## src/rtl/game_logic_multi_pkg.sv

```systemverilog
// Shared definitions for the multi-life ball/paddle controller.
//   state_e    : game state encoding, also driven out on game_state
//   force_sign : returns +|v| or -|v|, used to steer the ball away from a wall
//   seg_to_vx  : maps the paddle segment under the ball to a horizontal velocity
package game_logic_multi_pkg;

  typedef enum logic [2:0] {
    StIdle     = 3'd0,
    StServe    = 3'd1,
    StPlaying  = 3'd2,
    StLost     = 3'd3,
    StGameOver = 3'd4
  } state_e;

  // Forcing the sign, instead of negating it, stops a contact that lasts
  // several frames from flipping the ball back into the wall.
  function automatic int force_sign(input int v, input logic positive);
    int mag;
    mag = (v < 0) ? -v : v;
    return positive ? mag : -mag;
  endfunction

  // The left half of the paddle sends the ball left and the right half sends
  // it right. The outer segments give the steepest angles, and no segment
  // gives vx = 0.
  function automatic int seg_to_vx(input int seg, input int num_seg);
    int half;
    half = num_seg / 2;
    if (seg < half) return -(half - seg);
    return seg - half + 1;
  endfunction

endpackage

```

## src/rtl/game_logic_multi_collision_latch.sv

```systemverilog
// Per-frame collision latch bank.
//   Inputs : clk, rst, frame_pulse, collision qualifier, block/paddle hit,
//            paddle_segment, ball edge contacts (top/left/bottom/right)
//   Outputs: lat_* flags that stay set until the next frame_pulse, and
//            lat_segment, the last segment seen under a paddle contact
// The consumer samples the flags on the frame_pulse cycle, which is the same
// cycle on which they are cleared.
module game_logic_multi_collision_latch #(
  parameter int unsigned SEG_W = 3
) (
  input  logic             clk,
  input  logic             rst,
  input  logic             frame_pulse,
  input  logic             collision,
  input  logic             block_collision,
  input  logic             paddle_collision,
  input  logic [SEG_W-1:0] paddle_segment,
  input  logic             top_col,
  input  logic             left_col,
  input  logic             bottom_col,
  input  logic             right_col,
  output logic             lat_block,
  output logic             lat_paddle,
  output logic             lat_top,
  output logic             lat_left,
  output logic             lat_bottom,
  output logic             lat_right,
  output logic [SEG_W-1:0] lat_segment
);

  // {block, paddle, top, left, bottom, right}
  logic [5:0]       flags_q;
  logic [SEG_W-1:0] seg_q;

  always_ff @(posedge clk or posedge rst) begin
    if (rst) begin
      flags_q <= '0;
      seg_q   <= '0;
    end else begin
      if (frame_pulse) begin
        flags_q <= '0;
      end else if (collision) begin
        flags_q <= flags_q | {block_collision, paddle_collision, top_col,
                              left_col, bottom_col, right_col};
      end
      if (paddle_collision) seg_q <= paddle_segment;
    end
  end

  assign {lat_block, lat_paddle, lat_top, lat_left, lat_bottom, lat_right} = flags_q;
  assign lat_segment = seg_q;

endmodule

```

## src/rtl/game_logic_multi.sv

```systemverilog
// Ball/paddle game controller with lives, serve phase, post-miss pause and
// speed levels.
//   Inputs : clk, rst (async, active high), frame_pulse, buttons,
//            collision qualifier with block/paddle/edge contacts and
//            paddle_segment, cmd_stop_game
//   Outputs: ball_x/ball_y (integer pixels), paddle_x, game_state, lives,
//            speed_level, ball_out_of_bounds, latched_ball_block_collision
// Apart from the collision latches, the state changes only on frame_pulse.
module game_logic_multi
  import game_logic_multi_pkg::*;
#(
  parameter int unsigned SCREEN_W       = 640,
  parameter int unsigned OOB_Y          = 488,
  parameter int unsigned BORDER_WIDTH   = 8,
  parameter int unsigned PADDLE_WIDTH   = 64,
  parameter int unsigned PADDLE_Y       = 452,
  parameter int unsigned BALL_SIZE      = 4,
  parameter int unsigned PADDLE_SPEED   = 2,
  parameter int unsigned FRAC_BITS      = 1,
  parameter int unsigned VEL_W          = 5,
  parameter int unsigned BASE_VY        = 2,
  parameter int unsigned NUM_SEG        = 6,
  parameter int unsigned LIVES          = 3,
  parameter int unsigned HITS_PER_LEVEL = 8,
  parameter int unsigned MAX_LEVEL      = 3,
  parameter int unsigned PAUSE_FRAMES   = 60,
  localparam int unsigned SEG_W         = $clog2(NUM_SEG),
  localparam int unsigned LIVES_W       = $clog2(LIVES + 1)
) (
  input  logic               clk,
  input  logic               rst,
  input  logic               frame_pulse,
  input  logic               btn_action,
  input  logic               btn_left,
  input  logic               btn_right,
  input  logic               collision,
  input  logic               block_collision,
  input  logic               paddle_collision,
  input  logic [SEG_W-1:0]   paddle_segment,
  input  logic               ball_top_col,
  input  logic               ball_left_col,
  input  logic               ball_bottom_col,
  input  logic               ball_right_col,
  input  logic               cmd_stop_game,
  output logic [9:0]         ball_x,
  output logic [8:0]         ball_y,
  output logic [9:0]         paddle_x,
  output logic [2:0]         game_state,
  output logic [LIVES_W-1:0] lives,
  output logic [1:0]         speed_level,
  output logic               ball_out_of_bounds,
  output logic               latched_ball_block_collision
);

  localparam int unsigned X_W     = 10 + FRAC_BITS;
  localparam int unsigned Y_W     = 9 + FRAC_BITS;
  localparam int unsigned HIT_W   = $clog2(HITS_PER_LEVEL + 1);
  localparam int unsigned PAUSE_W = $clog2(PAUSE_FRAMES + 1);

  localparam logic [9:0] PADDLE_MIN  = 10'(BORDER_WIDTH);
  localparam logic [9:0] PADDLE_MAX  = 10'(SCREEN_W - BORDER_WIDTH - PADDLE_WIDTH);
  localparam logic [9:0] PADDLE_STEP = 10'(PADDLE_SPEED);
  localparam logic [9:0] LEFT_LIMIT  = PADDLE_MIN + PADDLE_STEP;
  localparam logic [9:0] RIGHT_LIMIT = PADDLE_MAX - PADDLE_STEP;
  localparam logic [9:0] PADDLE_HOME = 10'(SCREEN_W / 2 - PADDLE_WIDTH / 2);
  localparam logic [9:0] BALL_OFS    = 10'(PADDLE_WIDTH / 2 - BALL_SIZE / 2);

  localparam logic [X_W-1:0]     HOME_BX    = X_W'((PADDLE_HOME + BALL_OFS) << FRAC_BITS);
  localparam logic [Y_W-1:0]     SERVE_BY   = Y_W'((PADDLE_Y - BALL_SIZE) << FRAC_BITS);
  localparam logic [LIVES_W-1:0] LIVES_INIT = LIVES_W'(LIVES);
  localparam logic [HIT_W-1:0]   HIT_LAST   = HIT_W'(HITS_PER_LEVEL - 1);
  localparam logic [PAUSE_W-1:0] PAUSE_INIT = PAUSE_W'(PAUSE_FRAMES - 1);
  localparam logic [1:0]         LEVEL_MAX  = 2'(MAX_LEVEL);

  state_e                   state_q;
  logic [LIVES_W-1:0]       lives_q;
  logic [1:0]               level_q;
  logic [HIT_W-1:0]         hits_q;
  logic [PAUSE_W-1:0]       pause_q;
  logic                     act_prev_q;
  logic [9:0]               paddle_q;
  logic [X_W-1:0]           bx_q;
  logic [Y_W-1:0]           by_q;
  logic signed [VEL_W-1:0]  vx_q;
  logic signed [VEL_W-1:0]  vy_q;

  logic                     lat_block, lat_paddle, lat_top, lat_left, lat_bottom, lat_right;
  logic [SEG_W-1:0]         lat_seg;

  logic                     action_edge;
  logic [9:0]               paddle_nxt;
  logic [X_W-1:0]           serve_bx;
  logic signed [VEL_W-1:0]  serve_vy;
  logic signed [VEL_W-1:0]  vx_new;
  logic signed [VEL_W-1:0]  vy_new;
  logic [X_W-1:0]           bx_nxt;
  logic [Y_W-1:0]           by_nxt;
  int                       vmag;

  game_logic_multi_collision_latch #(
    .SEG_W (SEG_W)
  ) u_latch (
    .clk              (clk),
    .rst              (rst),
    .frame_pulse      (frame_pulse),
    .collision        (collision),
    .block_collision  (block_collision),
    .paddle_collision (paddle_collision),
    .paddle_segment   (paddle_segment),
    .top_col          (ball_top_col),
    .left_col         (ball_left_col),
    .bottom_col       (ball_bottom_col),
    .right_col        (ball_right_col),
    .lat_block        (lat_block),
    .lat_paddle       (lat_paddle),
    .lat_top          (lat_top),
    .lat_left         (lat_left),
    .lat_bottom       (lat_bottom),
    .lat_right        (lat_right),
    .lat_segment      (lat_seg)
  );

  assign action_edge = btn_action & ~act_prev_q;

  // Paddle step, clamped so that it stops exactly on either wall.
  always_comb begin
    paddle_nxt = paddle_q;
    if (btn_left) begin
      paddle_nxt = (paddle_q < LEFT_LIMIT) ? PADDLE_MIN : paddle_q - PADDLE_STEP;
    end else if (btn_right) begin
      paddle_nxt = (paddle_q > RIGHT_LIMIT) ? PADDLE_MAX : paddle_q + PADDLE_STEP;
    end
  end

  assign serve_bx = X_W'(paddle_nxt + BALL_OFS) << FRAC_BITS;

  // Bounce resolution. A paddle hit sets both components, which also makes it
  // the point where a new speed level takes effect. Wall hits only force signs.
  always_comb begin
    vmag     = int'(BASE_VY) + int'(level_q);
    serve_vy = VEL_W'(-vmag);
    vx_new   = vx_q;
    vy_new   = vy_q;
    if (lat_paddle && lat_bottom) begin
      vx_new = VEL_W'(seg_to_vx(int'(lat_seg), int'(NUM_SEG)));
      vy_new = VEL_W'(-vmag);
    end else begin
      if (lat_top ^ lat_bottom) vy_new = VEL_W'(force_sign(int'(vy_q), lat_top));
      if (lat_left ^ lat_right) vx_new = VEL_W'(force_sign(int'(vx_q), lat_left));
    end
  end

  assign bx_nxt = bx_q + {{(X_W - VEL_W){vx_new[VEL_W-1]}}, vx_new};
  assign by_nxt = by_q + {{(Y_W - VEL_W){vy_new[VEL_W-1]}}, vy_new};

  always_ff @(posedge clk or posedge rst) begin
    if (rst) begin
      state_q    <= StIdle;
      lives_q    <= LIVES_INIT;
      level_q    <= '0;
      hits_q     <= '0;
      pause_q    <= '0;
      act_prev_q <= 1'b1;
      paddle_q   <= PADDLE_HOME;
      bx_q       <= HOME_BX;
      by_q       <= SERVE_BY;
      vx_q       <= '0;
      vy_q       <= '0;
    end else if (frame_pulse) begin
      act_prev_q <= btn_action;
      if (cmd_stop_game) begin
        state_q <= StIdle;
        vx_q    <= '0;
        vy_q    <= '0;
      end else begin
        unique case (state_q)
          StIdle: begin
            if (action_edge) begin
              state_q <= StServe;
              lives_q <= LIVES_INIT;
              level_q <= '0;
              hits_q  <= '0;
            end
          end
          StServe: begin
            paddle_q <= paddle_nxt;
            bx_q     <= serve_bx;
            by_q     <= SERVE_BY;
            if (action_edge) begin
              state_q <= StPlaying;
              vx_q    <= VEL_W'(1);
              vy_q    <= serve_vy;
            end
          end
          StPlaying: begin
            paddle_q <= paddle_nxt;
            if (lat_block) begin
              if (hits_q == HIT_LAST) begin
                hits_q <= '0;
                if (level_q != LEVEL_MAX) level_q <= level_q + 2'd1;
              end else begin
                hits_q <= hits_q + HIT_W'(1);
              end
            end
            if (ball_out_of_bounds) begin
              vx_q <= '0;
              vy_q <= '0;
              if (lives_q == LIVES_W'(1)) begin
                state_q <= StGameOver;
                lives_q <= '0;
              end else begin
                state_q  <= StLost;
                lives_q  <= lives_q - LIVES_W'(1);
                pause_q  <= PAUSE_INIT;
                paddle_q <= PADDLE_HOME;
                bx_q     <= HOME_BX;
                by_q     <= SERVE_BY;
              end
            end else begin
              vx_q <= vx_new;
              vy_q <= vy_new;
              bx_q <= bx_nxt;
              by_q <= by_nxt;
            end
          end
          StLost: begin
            if (pause_q == '0) state_q <= StServe;
            else pause_q <= pause_q - PAUSE_W'(1);
          end
          StGameOver: begin
            if (action_edge) state_q <= StIdle;
          end
          default: state_q <= StIdle;
        endcase
      end
    end
  end

  assign ball_x                       = 10'(bx_q >> FRAC_BITS);
  assign ball_y                       = 9'(by_q >> FRAC_BITS);
  assign paddle_x                     = paddle_q;
  assign game_state                   = state_q;
  assign lives                        = lives_q;
  assign speed_level                  = level_q;
  assign ball_out_of_bounds           = (ball_y >= 9'(OOB_Y));
  assign latched_ball_block_collision = lat_block;

endmodule

```

## config.mk

```make
export PLATFORM = asap7
export DESIGN_NAME = game_logic_multi
export DESIGN_NICKNAME = d
export VERILOG_FILES = /design/src/rtl/game_logic_multi_pkg.sv /design/src/rtl/game_logic_multi_collision_latch.sv /design/src/rtl/game_logic_multi.sv
export SDC_FILE = /design/constraint.sdc
export NUM_CORES = 1
export LEC_CHECK = 0
export BUFFER_PORTS_ARGS = -buffer_cell BUFx2_ASAP7_75t_R
export CAP_MARGIN = 40
export CORE_ASPECT_RATIO = 1.2
export CORE_MARGIN = 1
export CORE_UTILIZATION = 45
export CORNER = BC
export CTS_CLUSTER_SIZE = 40
export DETAILED_ROUTE_END_ITERATION = 8
export SYNTH_ARGS = -nofsm -noshare
export SYNTH_HDL_FRONTEND = slang
export SYNTH_SLANG_ARGS = --single-unit
```

## constraint.sdc

```tcl
# times in ps, capacitances in fF
create_clock -name clk -period 440 [get_ports clk]
set_input_delay 44 -clock clk [delete_from_list [all_inputs] [get_ports clk]]
set_output_delay 44 -clock clk [all_outputs]
set_load 1 [all_outputs]
```

# Yosys cells after proc, flatten, opt, wreduce, memory -nomap -nowiden
# Cells that the tools add are included.
dict set report classes {
  n_addsub 19
  order_cmp 6
  eq_ne 20
  muxes 60
  n_bitwise 6
  reduce_logical 16
}
# cell count
set ops {}
lappend ops {{10-bit 2-to-1 mux} 8}
lappend ops {{5-bit 2-to-1 mux} 16}
lappend ops {{10-bit case mux with 2 select lines} 2}
lappend ops {{6-bit 2-to-1 mux} 5}
lappend ops {{11-bit 2-to-1 mux} 2}
lappend ops {{11-bit case mux with 2 select lines} 1}
lappend ops {{3-bit 2-to-1 mux} 7}
lappend ops {{5-bit negation} 4}
lappend ops {{5-bit case mux with 2 select lines} 2}
lappend ops {{3-bit inequality test (second input constant)} 6}
lappend ops {{3-bit case mux with 5 select lines} 1}
lappend ops {{2-bit 2-to-1 mux} 7}
lappend ops {{2-bit inequality test (second input constant)} 7}
lappend ops {{4-bit 2-to-1 mux} 3}
lappend ops {{6-bit case mux with 2 select lines} 1}
lappend ops {{6-bit AND reduction} 2}
lappend ops {{11-bit adder} 1}
lappend ops {{10-bit adder} 1}
lappend ops {{10-bit by 2-bit adder with 10-bit output (second input constant)} 1}
lappend ops {{10-bit by 5-bit adder with 10-bit output (second input constant)} 1}
lappend ops {{10-bit greater-than comparator (second input constant)} 1}
lappend ops {{10-bit by 4-bit less-than comparator with 1-bit output (second input constant)} 1}
lappend ops {{5-bit by 1-bit less-than comparator with 1-bit output (second input constant)} 2}
lappend ops {{5-bit AND reduction} 2}
lappend ops {{34 further kinds} 43}
dict set report word_totals {
  register_bits 68
  inputBits 17
  out_inout_bits 38
  word_cells 140
}

# Longest topological paths before layout
# Gate-level depths: netlist of the first run.
dict set report logic_depth {
  depth_word 9
  ltp_mapped 16
  mapped_depth_nobuf 14
}

# Hierarchy
# A second synthesis of the first run with hierarchy kept.
dict set report unflattened {
  hier_cells 676
  hier_area_um2 86.649
}
# module instances cells_per_inst area_per_inst_um2 seq_area_each_um2
set modules_own_cells {}
lappend modules_own_cells {game_logic_multi 1 632 80.525 22.366}
lappend modules_own_cells {game_logic_multi_collision_latch 1 44 6.124 3.412}

# Worst setup path after synthesis of the first run
# OpenSTA, ideal clock, no wires.
dict set report synth_timing {
  path_kind {register -> register}
  start {reg u_latch.flags_q[1]}
  end {reg bx_q[10]}
  setup_ps 15.4
  arrival_ps 356.9
  required_ps 424.6
  slack_ps 67.7
  stages_incl_launch_ff 17
  path_buffers 2
  synth_period_minus_slack_ps 372.3
  cell_sequence {DFFASRHQNx1 OR2x2 BUFx4f AO21x1 OA22x2 OR2x2 INVx1 FAx1 BUFx2 AND3x1 OA211x2 AO211x2 AO31x2 OR4x1 OA22x2 OA211x2 AOI221x1}
}
dict set report synth_via {
  elab_chain_cells 5
}
# item line_no
set synth_rtl {}
lappend synth_rtl {{start: declaration} game_logic_multi_collision_latch.sv:32} ;# logic [5:0] flags_q;
lappend synth_rtl {{start signal: assignment} game_logic_multi_collision_latch.sv:43} ;# flags_q <= flags_q | {block_collision, paddle_collision, top_col,
lappend synth_rtl {{1-bit logical AND} game_logic_multi.sv:144} ;# if (lat_paddle && lat_bottom) begin
lappend synth_rtl {{5-bit 2-to-1 mux} game_logic_multi.sv:144}
lappend synth_rtl {{11-bit adder} game_logic_multi.sv:153} ;# assign bx_nxt = bx_q + {{(X_W - VEL_W){vx_new[VEL_W-1]}}, vx_new};
lappend synth_rtl {{11-bit 2-to-1 mux} game_logic_multi.sv:205} ;# if (ball_out_of_bounds) begin
lappend synth_rtl {{11-bit case mux with 2 select lines} game_logic_multi.sv:176} ;# unique case (state_q)
lappend synth_rtl {{end signal: assignment} game_logic_multi.sv:187} ;# bx_q <= serve_bx;
lappend synth_rtl {{end signal: assignment} game_logic_multi.sv:222} ;# bx_q <= bx_nxt;
lappend synth_rtl {{end: declaration} game_logic_multi.sv:82} ;# logic [X_W-1:0] bx_q;
# Every way passes these cells.
# A chain may end at the register's enable or synchronous reset.

# Worst setup path after layout of the first run
dict set report layout_timing {
  start {reg vx_q[4]}
  end {reg bx_q[10]}
}
dict set report layout_via {
  elab_chain_cells 9
  elab_cells_between_ends 10
  cone_classes {add/sub (3); order compare (1); mux (6)}
}
# item line_no
set layout_rtl {}
lappend layout_rtl {{start: declaration} game_logic_multi.sv:84} ;# logic signed [VEL_W-1:0] vx_q;
lappend layout_rtl {{start signal: assignment} game_logic_multi.sv:220} ;# vx_q <= vx_new;
lappend layout_rtl {{5-bit negation / 5-bit by 1-bit less-than comparator with 1-bit output (equally long branches)} game_logic_multi_pkg.sv:19} ;# mag = (v < 0) ? -v : v;
lappend layout_rtl {{5-bit 2-to-1 mux} game_logic_multi_pkg.sv:19}
lappend layout_rtl {{5-bit negation} game_logic_multi_pkg.sv:20} ;# return positive ? mag : -mag;
lappend layout_rtl {{5-bit 2-to-1 mux} game_logic_multi_pkg.sv:20}
lappend layout_rtl {{5-bit 2-to-1 mux (*)} game_logic_multi.sv:149} ;# if (lat_left ^ lat_right) vx_new = VEL_W'(force_sign(int'(vx_q), lat_left));
lappend layout_rtl {{5-bit 2-to-1 mux (*)} game_logic_multi.sv:144}
lappend layout_rtl {{11-bit adder (*)} game_logic_multi.sv:153}
lappend layout_rtl {{11-bit 2-to-1 mux (*)} game_logic_multi.sv:205}
lappend layout_rtl {{11-bit case mux with 2 select lines (*)} game_logic_multi.sv:176}
# Every way passes the cells marked *; elsewhere a longest branch is shown, timed or not.

==> results.md, run 1 <==
- CP Cell Sequence: INVx1 > AND3x1 > OA211x2 > AO221x1 > INVx1 > FAx1 > OR4x1 > AO21x1 > AND4x1 > AO31x2 > OR4x1 > OA22x2 > OA211x2 > AOI221x1
- Worst setup EP type: flop
- Area Overhead vs Synth: 8.80%
- Post-Syn Area: roughly 85 um2
- Final Cell Area: 92.5 um2
- Placed cell count: roughly 840
- Cells after Synth: 666
- Net Sw Frac: between 40% and 50%
- Setup WS post-layout: 44.1 ps
- Minimum clock period: between 300 and 400 ps
- Final Util: 49.9%
- Delay-heaviest family, CP: compound AO/OA/AOI/OAI gates
- R2r setup slk: 44 ps
- Delay of the slowest cell on the worst path: roughly 50 ps
- Clock power share: approximately an eighth
- Cts hold-fix bufs: 0
- Post-cts gate resize count: 0
- Maximum vdd drop: around 3.4 mV
- Crit path depth: 14
- Hold_sp: paddle_segment[1]
- Ant. Diodes: 0
- Post-synthesis sequential area ratio: between 30% and 40%
- Slowest-stage cell, CP: DFFASRHQNx1
- Critical path class: flop to flop
- CP arrival: 429 ps
- RePlAce Congestion: about 0.6
- Dpl ws: about 48 ps
- Global Route Usage Sum: 9.33%
- Final worst-path cycle share: around 90%
- Routed len/inst: roughly 2.2 um
- Worst R2R Path Depth: 14
- Hold EP: u_latch.lat_segment[1]
- Overflow after GRT: 0
- Int Pwr: about 810 uW
- Residual DRC: 0
- Routed wire length: between 1.5 and 2 mm
- Number of global-route vias before repair: slightly below 6000
- Final setup TNS: 0 ps
- Worst-Margin Slew: between 150 and 200 ps
- P_sw: ~650 uW
- Share of the synthesized area in the top cell type: between 30% and 40%
- Non-Filler Instances: roughly 860
- Global-route wire length before repair: ~3.0 mm
- Clock Pin Slew Worst Setup and Hold Paths: around 16 ps
- Synth Register Bits: roughly 70
- Worst relative slew slack: approximately 48%
- H-tree depth: 3
- Synth cell types: between 40 and 50
- Max-cap violation count: 0
- Fmax: 2.53 GHz
- DR pass1 iterations: 4
- Seq pwr share: between 30 and 40%
- DR iter-0 viols: 211
- Largest cells by area after synthesis: DFFASRHQNx1 30%, AO21x1 4.8%, OA21x2 4.7%
- Largest net degree at the start of global routing: 42
- Port buffer count: 54
- Final setup violation count: 0
- Synth warnings: 1
- IO Pins: 55
- Core Footprint: between 150 and 200 um2
- Top-count cell post-synth: INVx1
- WP data required: approximately 470 ps
- Post-synth top area cell: DFFASRHQNx1
- Post-synthesis area per instance: between 0.1 and 0.15 um2
- Reg2reg start: vx_q[4]
- Die area: 248 um2
- Clock Sinks: just under 70
- Synth async-reset ratio: 100%
- Fill cells: 1024
- Post-detail-place hpwl: around 1.4 mm
- Final antenna-violating net count: 0
- CTS tree: built
- Clk buf depth: 2
- Chip Width: around 15 um
- Core Rows: 55
- Tightest Hold Check Type: input pin to flop
- Outcome: completed
- Most used DFF post-synth: DFFASRHQNx1
- Worst Hold Depth: 2
- Synth cell count leaders: 81 x INVx1, 68 x DFFASRHQNx1, 47 x AO21x1
- Fin. max-slew vios: 0
- Setup Skew: between 4 and 5 ps
- Nets: between 700 and 800
- Area after DPL: between 90 and 100 um2
- Root buffer cell: BUFx4
- Die Ht: 17.1 um
- Final Hold Vio Count: 0
- Worst Path Buf+Inv: 2
- Critical Path Start Type: flop
- Combinational Power Share: a little under three fifths
- Total CTS buffers: 9
- Vias after detailed routing: between 6000 and 7000
- Power Dens Cells: around 16000 mW/mm2
- Latest clock arrival within the worst-skew pair: 48 ps
- Postcts setup bufs: 0
- RSZ-0062 raised after global routing: false
- Worst Path Max Fanout: 8
- LEAKAGE: slightly below 0.05 uW
- Number of vias per cell: 7.52
- R2r endpoint: bx_q[10]
- Initial Util: between 40% and 50%
- Share of cells above drive strength 1: 29.3%
==> cells in the final DEF (no fill, tap or decap), types with 3 or more instances in the layout <==
cell type / n
AND2x2: 29
AND3x1: 42
AND4x1: 20
AND5x1: 3
AO211x2: 3
AO21x1: 47
AO221x1: 10
AO31x2: 4
AO32x1: 4
AOI211x1: 5
AOI21x1: 11
AOI22x1: 9
BUFx2: 55
BUFx3: 4
BUFx4: 9
DFFASRHQNx1: 68
FAx1: 3
INVx1: 80
MAJx2: 5
NAND2x1: 31
NAND3x1: 5
NOR2x1: 15
OA211x2: 15
OA21x2: 39
OA22x2: 7
OAI21x1: 21
OAI22x1: 22
OR2x2: 11
OR3x1: 36
OR4x1: 14
OR5x1: 6
TIEHIx1: 68
XNOR2x2: 16
XOR2x2: 4
==> registers in the layout, indices dropped and copies added, names as in the netlist <==
register	count
bx_q	11
by_q	10
paddle_x	10
pause_q	6
u_latch.flags_q	6
vx_q	5
vy_q	5
hits_q	4
game_state	3
u_latch.lat_segment	3
lives	2
speed_level	2
act_prev_q	1
==> cell type report <==
cell class / instances / area (um2) / area share [%]
clock buffers: 14 / 1.81 / 1.96
clock inverters: 2 / 0.160 / 0.173
inverters: 81 / 3.56 / 3.85
multi-input cells: 456 / 50.7 / 54.8
flip-flops and latches: 68 / 25.8 / 27.9
well taps: 110 / 3.21 / 3.47
tie cells: 68 / 2.97 / 3.22
repair buffers: 58 / 4.29 / 4.64
==> through the flow <==
stage          hold slack (ps)  total power (uW)
2_1_floorplan             37.1              1190
3_3_place_gp              38.2              1260
3_5_place_dp              38.7              1270
4_1_cts                   8.07              1460
5_1_grt                   6.85              1520
6_report                  10.0              1460
==> worst max path at each step <==
stage | startpoint | endpoint | slack (ps)
floorplan | u_latch.flags_q[1] | bx_q[10] | 68
global placement | vx_q[4] | bx_q[10] | 55
detailed placement | vx_q[4] | bx_q[10] | 48
CTS | vx_q[4] | bx_q[10] | 47
global route | vx_q[4] | bx_q[10] | 31
finish | vx_q[4] | bx_q[10] | 44
==> power groups by stage <==
stage               Combinational, uW  Sequential (uW)  Clock (uW)
floorplan                         808              382           0
global placement                  807              458           0
detailed placement                812              461           0
CTS                               815              455         193
global route                      850              465         201
finish                            814              456         190
==> per-layer routing <==
layer	GRT usage [%]	wire, um	up-vias
M5	2.57	49	0
M6	0	0	0
M3	19.9	981	322
M4	1.65	121	45
M2	21.0	725	3638
M1	-	-	2442
M7	0	0	-
==> cells by family after synthesis <==
logic type               after synthesis  synth area share (%)
buffers and inverters                141                  9.97
other                                  1                0.0515
adder cells (fa/ha/maj)                8                  1.49
AND/OR/NAND/NOR                      218                  24.1
AO/OA/AOI/OAI                        208                  29.9
flip-flops                            68                  30.3
XOR/XNOR                              22                  4.19
Power figures use the tool's default switching activity.
==> run 2: changes to the inputs <==
--- a/config.mk
+++ b/config.mk
@@ -7,12 +7,15 @@
 export LEC_CHECK = 0
 export BUFFER_PORTS_ARGS = -buffer_cell BUFx2_ASAP7_75t_R
 export CAP_MARGIN = 40
+export CELL_PAD_IN_SITES_DETAIL_PLACEMENT = 0
+export CELL_PAD_IN_SITES_GLOBAL_PLACEMENT = 1
 export CORE_ASPECT_RATIO = 1.2
-export CORE_MARGIN = 1
 export CORE_UTILIZATION = 45
 export CORNER = BC
+export CTS_CLUSTER_DIAMETER = 20
 export CTS_CLUSTER_SIZE = 40
 export DETAILED_ROUTE_END_ITERATION = 8
+export PLACE_DENSITY_LB_ADDON = 0.1
 export SYNTH_ARGS = -nofsm -noshare
 export SYNTH_HDL_FRONTEND = slang
 export SYNTH_SLANG_ARGS = --single-unit
==> run 2 against run 1 <==
Compared with the run above: clock power is 10% lower; clock skew is 1.0 ps lower; first-iteration DRC count is 22% lower; sequential share of layout area is 0.071 points higher; critical path depth stayed put; global-route usage is 0.13 points higher; cell count is 0.12% lower; maximum frequency is 0.88% lower; setup slack worse by 3.5 ps; combinational power hardly changed; sequential cell count stayed put; hold slack worse by 0.60 ps; largest cell class unchanged.
==> results.md, run 2 (same netlist as run 1, synthesis figures left out) <==
- Int Pwr: 797 uW (was 813 uW)
- CP arrival: 432 ps (was 429 ps)
- Cts hold-fix bufs: 0 (unchanged)
- Combinational Power Share: 56.5% (was 55.7%)
- Chip Width: 14.5 um (unchanged)
- Area Overhead vs Synth: 8.53% (was 8.80%)
- Seq pwr share: 31.6% (was 31.2%)
- Initial Util: 45.9% (unchanged)
- Final setup violation count: 0 (unchanged)
- Nets: 763 (was 762)
- Share of cells above drive strength 1: 29.2% (was 29.3%)
- Most flop-heavy register: bx_q (unchanged)
- Final setup TNS: 0 ps (unchanged)
- Total CTS buffers: 9 (unchanged)
- Worst Path Max Fanout: 18 (was 8)
- Root buffer cell: BUFx4 (unchanged)
- Final antenna-violating net count: 0 (unchanged)
- Max-cap violation count: 0 (unchanged)
- Latest clock arrival within the worst-skew pair: 47 ps (was 48 ps)
- Non-Filler Instances: 856 (was 857)
- Clk buf depth: 2 (unchanged)
- Overflow after GRT: 0 (unchanged)
- Routed wl M4: 113 um (was 121 um)
- P_sw: 646 uW (was 647 uW)
- Routed len/inst: 2.24 um (was 2.19 um)
- Critical path class: flop to flop (unchanged)
- Fin. max-slew vios: 0 (unchanged)
- Clock Sinks: 68 (unchanged)
- Core Rows: 55 (unchanged)
- Worst relative slew slack: 53.9% (was 48.0%)
- IO Pins: 55 (unchanged)
- DR iter-0 viols: 165 (was 211)
- Routed wire length: 1.92 mm (was 1.88 mm)
- Residual DRC: 0 (unchanged)
- Fmax: 2.50 GHz (was 2.53 GHz)
- RSZ-0062 raised after global routing: false (unchanged)
- DR pass1 iterations: 4 (unchanged)
- H-tree depth: 3 (unchanged)
- Clock power share: 11.9% (was 13.0%)
- Core Footprint: 185 um2 (unchanged)
- CTS tree: built (unchanged)
- Global-route wire length before repair: 3.02 mm (was 2.99 mm)
- Final worst-path cycle share: 90.8% (was 90.0%)
- Worst-Margin Slew: 148 ps (was 166 ps)
- Most common cell after layout, fill and taps aside: INVx1 (unchanged)
- Wire length on M3: 1.01 mm (was 981 um)
- Tightest Hold Check Type: input pin to flop (unchanged)
- Vias after detailed routing: 6497 (was 6447)
- M2 Routed Length: 753 um (was 725 um)
- Clock Pin Slew Worst Setup and Hold Paths: 16 ps (about the same)
- Final Hold Vio Count: 0 (unchanged)
- Power Dens Cells: 15600 mW/mm2 (was 15800 mW/mm2)
- Global Route Usage Sum: 9.46% (was 9.33%)
- Max reg flops: 11 (unchanged)
- Port buffer count: 54 (unchanged)
- Net Sw Frac: 44.8% (was 44.3%)
- Largest net degree at the start of global routing: 37 (was 42)
- LEAKAGE: 0.0495 uW (was 0.0496 uW)
- Maximum vdd drop: 3.44 mV (was 3.35 mV)
- WP data required: 473 ps (about the same)
- Post-detail-place hpwl: 1.44 mm (was 1.41 mm)
- Number of global-route vias before repair: 5894 (was 5959)
- Most frequent cells in the layout: 80 x INVx1, 68 x DFFASRHQNx1, 68 x TIEHIx1 (unchanged)
- Post-cts gate resize count: 0 (unchanged)
- Fill cells: 1029 (was 1024)
- Critical Path Start Type: flop (unchanged)
- Minimum clock period: 399 ps (was 396 ps)
- Setup Skew: 3.09 ps (was 4.10 ps)
- RePlAce Congestion: 0.580 (was 0.583)
- Worst setup EP type: flop (unchanged)
- Ant. Diodes: 0 (unchanged)
- Die area: 248 um2 (unchanged)
- Placed cell count: 842 (was 841)
- Postcts setup bufs: 0 (unchanged)
- Register area: 25.8 um2 (unchanged)
- Outcome: completed (unchanged)
- Number of vias per cell: 7.59 (was 7.52)
- Multi-input gate area: 50.7 um2 (unchanged)
- Die Ht: 17.1 um (unchanged)
## run 2: changes by cell type in the layout (fill, tap and decap cells not counted), sizes merged
cell,change
INV,-1
## run 2: layout make-up
| type | instances | area share [%] |
|---|---|---|
| tap | 110 | 3.48 |
| multi-input combinational | 456 | 55.0 |
| tie | 68 | 3.22 |
| clock buffer | 13 | 1.71 |
| timing repair buffer | 59 | 4.74 |
| sequential | 68 | 27.9 |
| inverter | 81 | 3.86 |
| clock inverter | 1 | 0.0790 |
## run 2: metal layers
layer | vias up | GRT usage (%) | share of wire [%]
M7 | - | 0 | 0
M6 | 0 | 0 | 0
M5 | 0 | 2.03 | 2.1
M4 | 47 | 1.89 | 5.9
M3 | 306 | 20.5 | 53
M2 | 3700 | 21.3 | 39
M1 | 2444 | - | -
## run 2: worst max-delay path, stage by stage (launching register included)
cell and delay, ps:
DFFASRHQNx1 56, OR2x2 40, AO21x1 23, OA22x2 23
OR2x2 20, INVx1 10, FAx1 35, OR4x1 35
AO21x1 16, AND4x1 13, AO31x2 24, OR4x1 28
OA22x2 20, OA211x2 26, AOI221x1 11
## run 2: power groups by stage
stage / clock, uW / sequential, uW / combinational, uW
floorplan: 0 / 382 / 808
global placement: 0 / 459 / 809
detailed placement: 0 / 461 / 813
CTS: 174 / 455 / 816
global route: 180 / 464 / 852
finish: 171 / 456 / 816
## run 2: final timing paths
kind / start / to / slack, ps / cells past startpoint
max in group asynchronous: rst / bx_q[0] / 333 / 3
worst max-delay path: u_latch.flags_q[4] / bx_q[10] / 41 / 14
worst max register to register: u_latch.flags_q[4] / bx_q[10] / 41 / 14
min in group asynchronous: rst / paddle_x[9] / 22 / 2
worst min register to register: pause_q[3] / pause_q[3] / 39 / 1
worst min-delay path: paddle_segment[1] / u_latch.lat_segment[1] / 9 / 2
## run 2: stage by stage
step	hold slack (ps)	util, %	total power, uW	setup WS (ps)	instance area [um2]
4_1_cts	7.92	49.8	1450	45.1	92.2
3_3_place_gp	38.4	48.9	1270	50.8	90.6
2_1_floorplan	37.1	-	1190	67.7	87.9
3_5_place_dp	38.4	48.9	1270	47.4	90.6
6_report	9.43	49.8	1440	40.6	92.2
5_1_grt	6.55	49.8	1500	32.4	92.2
==> run 3: changes to the inputs <==
--- a/config.mk
+++ b/config.mk
@@ -7,7 +7,7 @@
 export LEC_CHECK = 0
 export BUFFER_PORTS_ARGS = -buffer_cell BUFx2_ASAP7_75t_R
 export CAP_MARGIN = 40
-export CELL_PAD_IN_SITES_DETAIL_PLACEMENT = 0
+export CELL_PAD_IN_SITES_DETAIL_PLACEMENT = 1
 export CELL_PAD_IN_SITES_GLOBAL_PLACEMENT = 1
 export CORE_ASPECT_RATIO = 1.2
 export CORE_UTILIZATION = 45
==> run 3 against run 2 <==
Compared with the run above: first-iteration DRC count down 23%; largest cell class unchanged; hold slack worse by 0.86 ps; via count up 1.4%; combinational power about the same; cell count up 0.23%; maximum frequency down 0.48%; critical path type unchanged; register-to-register slack worse by 2 ps; sequential share of layout area down 0.097 points; die area unchanged; sequential cell count unchanged; critical path depth unchanged; non-clock buffer count unchanged.
==> results.md, run 3 (same netlist as run 1, synthesis figures left out) <==
- Initial Util: 45.9% (unchanged)
- Global Route Usage Sum: 9.96% (was 9.46%)
- Worst relative slew slack: 52.3% (was 53.9%)
- Post-detail-place hpwl: 1.52 mm (was 1.44 mm)
- DR pass1 iterations: 3 (was 4)
- Final antenna-violating net count: 0 (unchanged)
- Most common cell after layout, fill and taps aside: INVx1 (unchanged)
- Core Footprint: 185 um2 (unchanged)
- Fmax: 2.49 GHz (was 2.50 GHz)
- Critical Path Start Type: flop (unchanged)
- Cts hold-fix bufs: 0 (unchanged)
- Most frequent cells in the layout: 80 x INVx1, 68 x DFFASRHQNx1, 68 x TIEHIx1 (unchanged)
- Final Hold Vio Count: 0 (unchanged)
- Routed wl M4: 115 um (was 113 um)
- Overflow after GRT: 0 (unchanged)
- Number of vias per cell: 7.68 (was 7.59)
- Outcome: completed (unchanged)
- Worst-Margin Slew: 153 ps (was 148 ps)
- Final setup TNS: 0 ps (unchanged)
- Die Ht: 17.1 um (unchanged)
- Global-route wire length before repair: 3.16 mm (was 3.02 mm)
- Clock Sinks: 68 (unchanged)
- Minimum clock period: 401 ps (was 399 ps)
- IO Pins: 55 (unchanged)
- CTS tree: built (unchanged)
- RePlAce Congestion: 0.580 (unchanged)
- R2r setup slk: 39 ps (was 41 ps)
- Tightest Hold Check Type: input pin to flop (unchanged)
- Non-Filler Instances: 858 (was 856)
- Most flop-heavy register: bx_q (unchanged)
- M2 Routed Length: 760 um (was 753 um)
- Root buffer cell: BUFx4 (unchanged)
- Delay of the slowest cell on the worst path: 58 ps (was 56 ps)
- Final setup violation count: 0 (unchanged)
- Routed len/inst: 2.31 um (was 2.24 um)
- RSZ-0062 raised after global routing: false (unchanged)
- Residual DRC: 0 (unchanged)
- DR iter-0 viols: 127 (was 165)
- Share of cells above drive strength 1: 29.4% (was 29.2%)
- Clk buf depth: 2 (unchanged)
- Maximum vdd drop: 3.23 mV (was 3.44 mV)
- Number of global-route vias before repair: 6174 (was 5894)
- Worst Path Buf+Inv: 1 (unchanged)
- Power Dens Cells: 15900 mW/mm2 (was 15600 mW/mm2)
- Placed cell count: 842 (unchanged)
- LEAKAGE: 0.0498 uW (was 0.0495 uW)
- Critical path class: flop to flop (unchanged)
- WP data required: 474 ps (was 473 ps)
- Latest clock arrival within the worst-skew pair: 48 ps (was 47 ps)
- Total CTS buffers: 9 (unchanged)
- Delay-heaviest family, CP: compound AO/OA/AOI/OAI gates (unchanged)
- Final worst-path cycle share: 91.2% (was 90.8%)
- Worst setup EP type: flop (unchanged)
- CP arrival: 435 ps (was 432 ps)
- Routed wire length: 1.99 mm (was 1.92 mm)
- Fin. max-slew vios: 0 (unchanged)
- Wire length on M3: 1.06 mm (was 1.01 mm)
- CP Cell Sequence: OR2x2 > AO21x1 > OA22x2 > OR2x2 > INVx1 > FAx1 > OR4x1 > AO21x1 > AND4x1 > AO31x2 > OR4x1 > OA22x2 > OA211x2 > AOI221x1 (unchanged)
- Max reg flops: 11 (unchanged)
- Chip Width: 14.5 um (unchanged)
- Ant. Diodes: 0 (unchanged)
- Largest net degree at the start of global routing: 37 (unchanged)
- Die area: 248 um2 (unchanged)
- Post-cts gate resize count: 0 (unchanged)
- Nets: 763 (unchanged)
- Slowest-stage cell, CP: DFFASRHQNx1 (unchanged)
- H-tree depth: 3 (unchanged)
- Area Overhead vs Synth: 8.90% (was 8.53%)
- Clock Pin Slew Worst Setup and Hold Paths: 17 ps (was 16 ps)
- Worst Path Max Fanout: 18 (unchanged)
- Port buffer count: 54 (unchanged)
- Core Rows: 55 (unchanged)
- Setup Skew: 3.48 ps (was 3.09 ps)
- Final Util: 50.0% (was 49.8%)
- Max-cap violation count: 0 (unchanged)
- Postcts setup bufs: 0 (unchanged)
- Vias after detailed routing: 6589 (was 6497)
run 3: cell count changes in the layout (fill, tap and decap cells not counted), sizes merged:
| cell | before | now |
|---|---|---|
| BUF | 72 | 73 |
| INV | 82 | 83 |
run 3: per-stage QoR:
stage	total power (uW)	worst slack [ps]	hold slack, ps	instance area, um2
6_report	1470	38.6	8.57	92.6
5_1_grt	1520	29.3	5.74	92.6
4_1_cts	1470	41.6	6.61	92.6
3_5_place_dp	1280	44.3	38.8	90.6
3_3_place_gp	1270	50.8	38.4	90.6
2_1_floorplan	1190	67.7	37.1	87.9
run 3: layout make-up:
cell class	instances	area, um2
Tap cell	110	3.21
Tie cell	68	2.97
Inverter	81	3.56
Clock buffer	14	1.81
Sequential cell	68	25.8
Fill cell	1316	92.7
Timing Repair Buffer	59	4.37
Clock inverter	2	0.160
Multi-Input combinational cell	456	50.7
run 3: path summary, 6_finish.rpt:
| kind | startpoint | depth (start not counted) | to |
|---|---|---|---|
| min in group asynchronous | rst | 2 | paddle_x[9] |
| max in group asynchronous | rst | 3 | vx_q[4] |
| hold reg to reg | pause_q[3] | 1 | pause_q[3] |
| hold / removal | paddle_segment[2] | 2 | u_latch.lat_segment[2] |
| setup / recovery | u_latch.flags_q[4] | 14 | bx_q[10] |
| setup reg to reg | u_latch.flags_q[4] | 14 | bx_q[10] |
run 3: per-layer routing:
layer,track usage (%),part of all wire [%]
M2,21.8,38
M3,21.9,53
M4,1.71,5.8
M5,2.69,2.6
M6,0,0
M7,0,0
run 3: power by group:
group / total (uW) / internal [uW] / switching (uW)
combinational: 818 / 401 / 416
clock: 194 / 105 / 89.0
sequential: 456 / 307 / 149
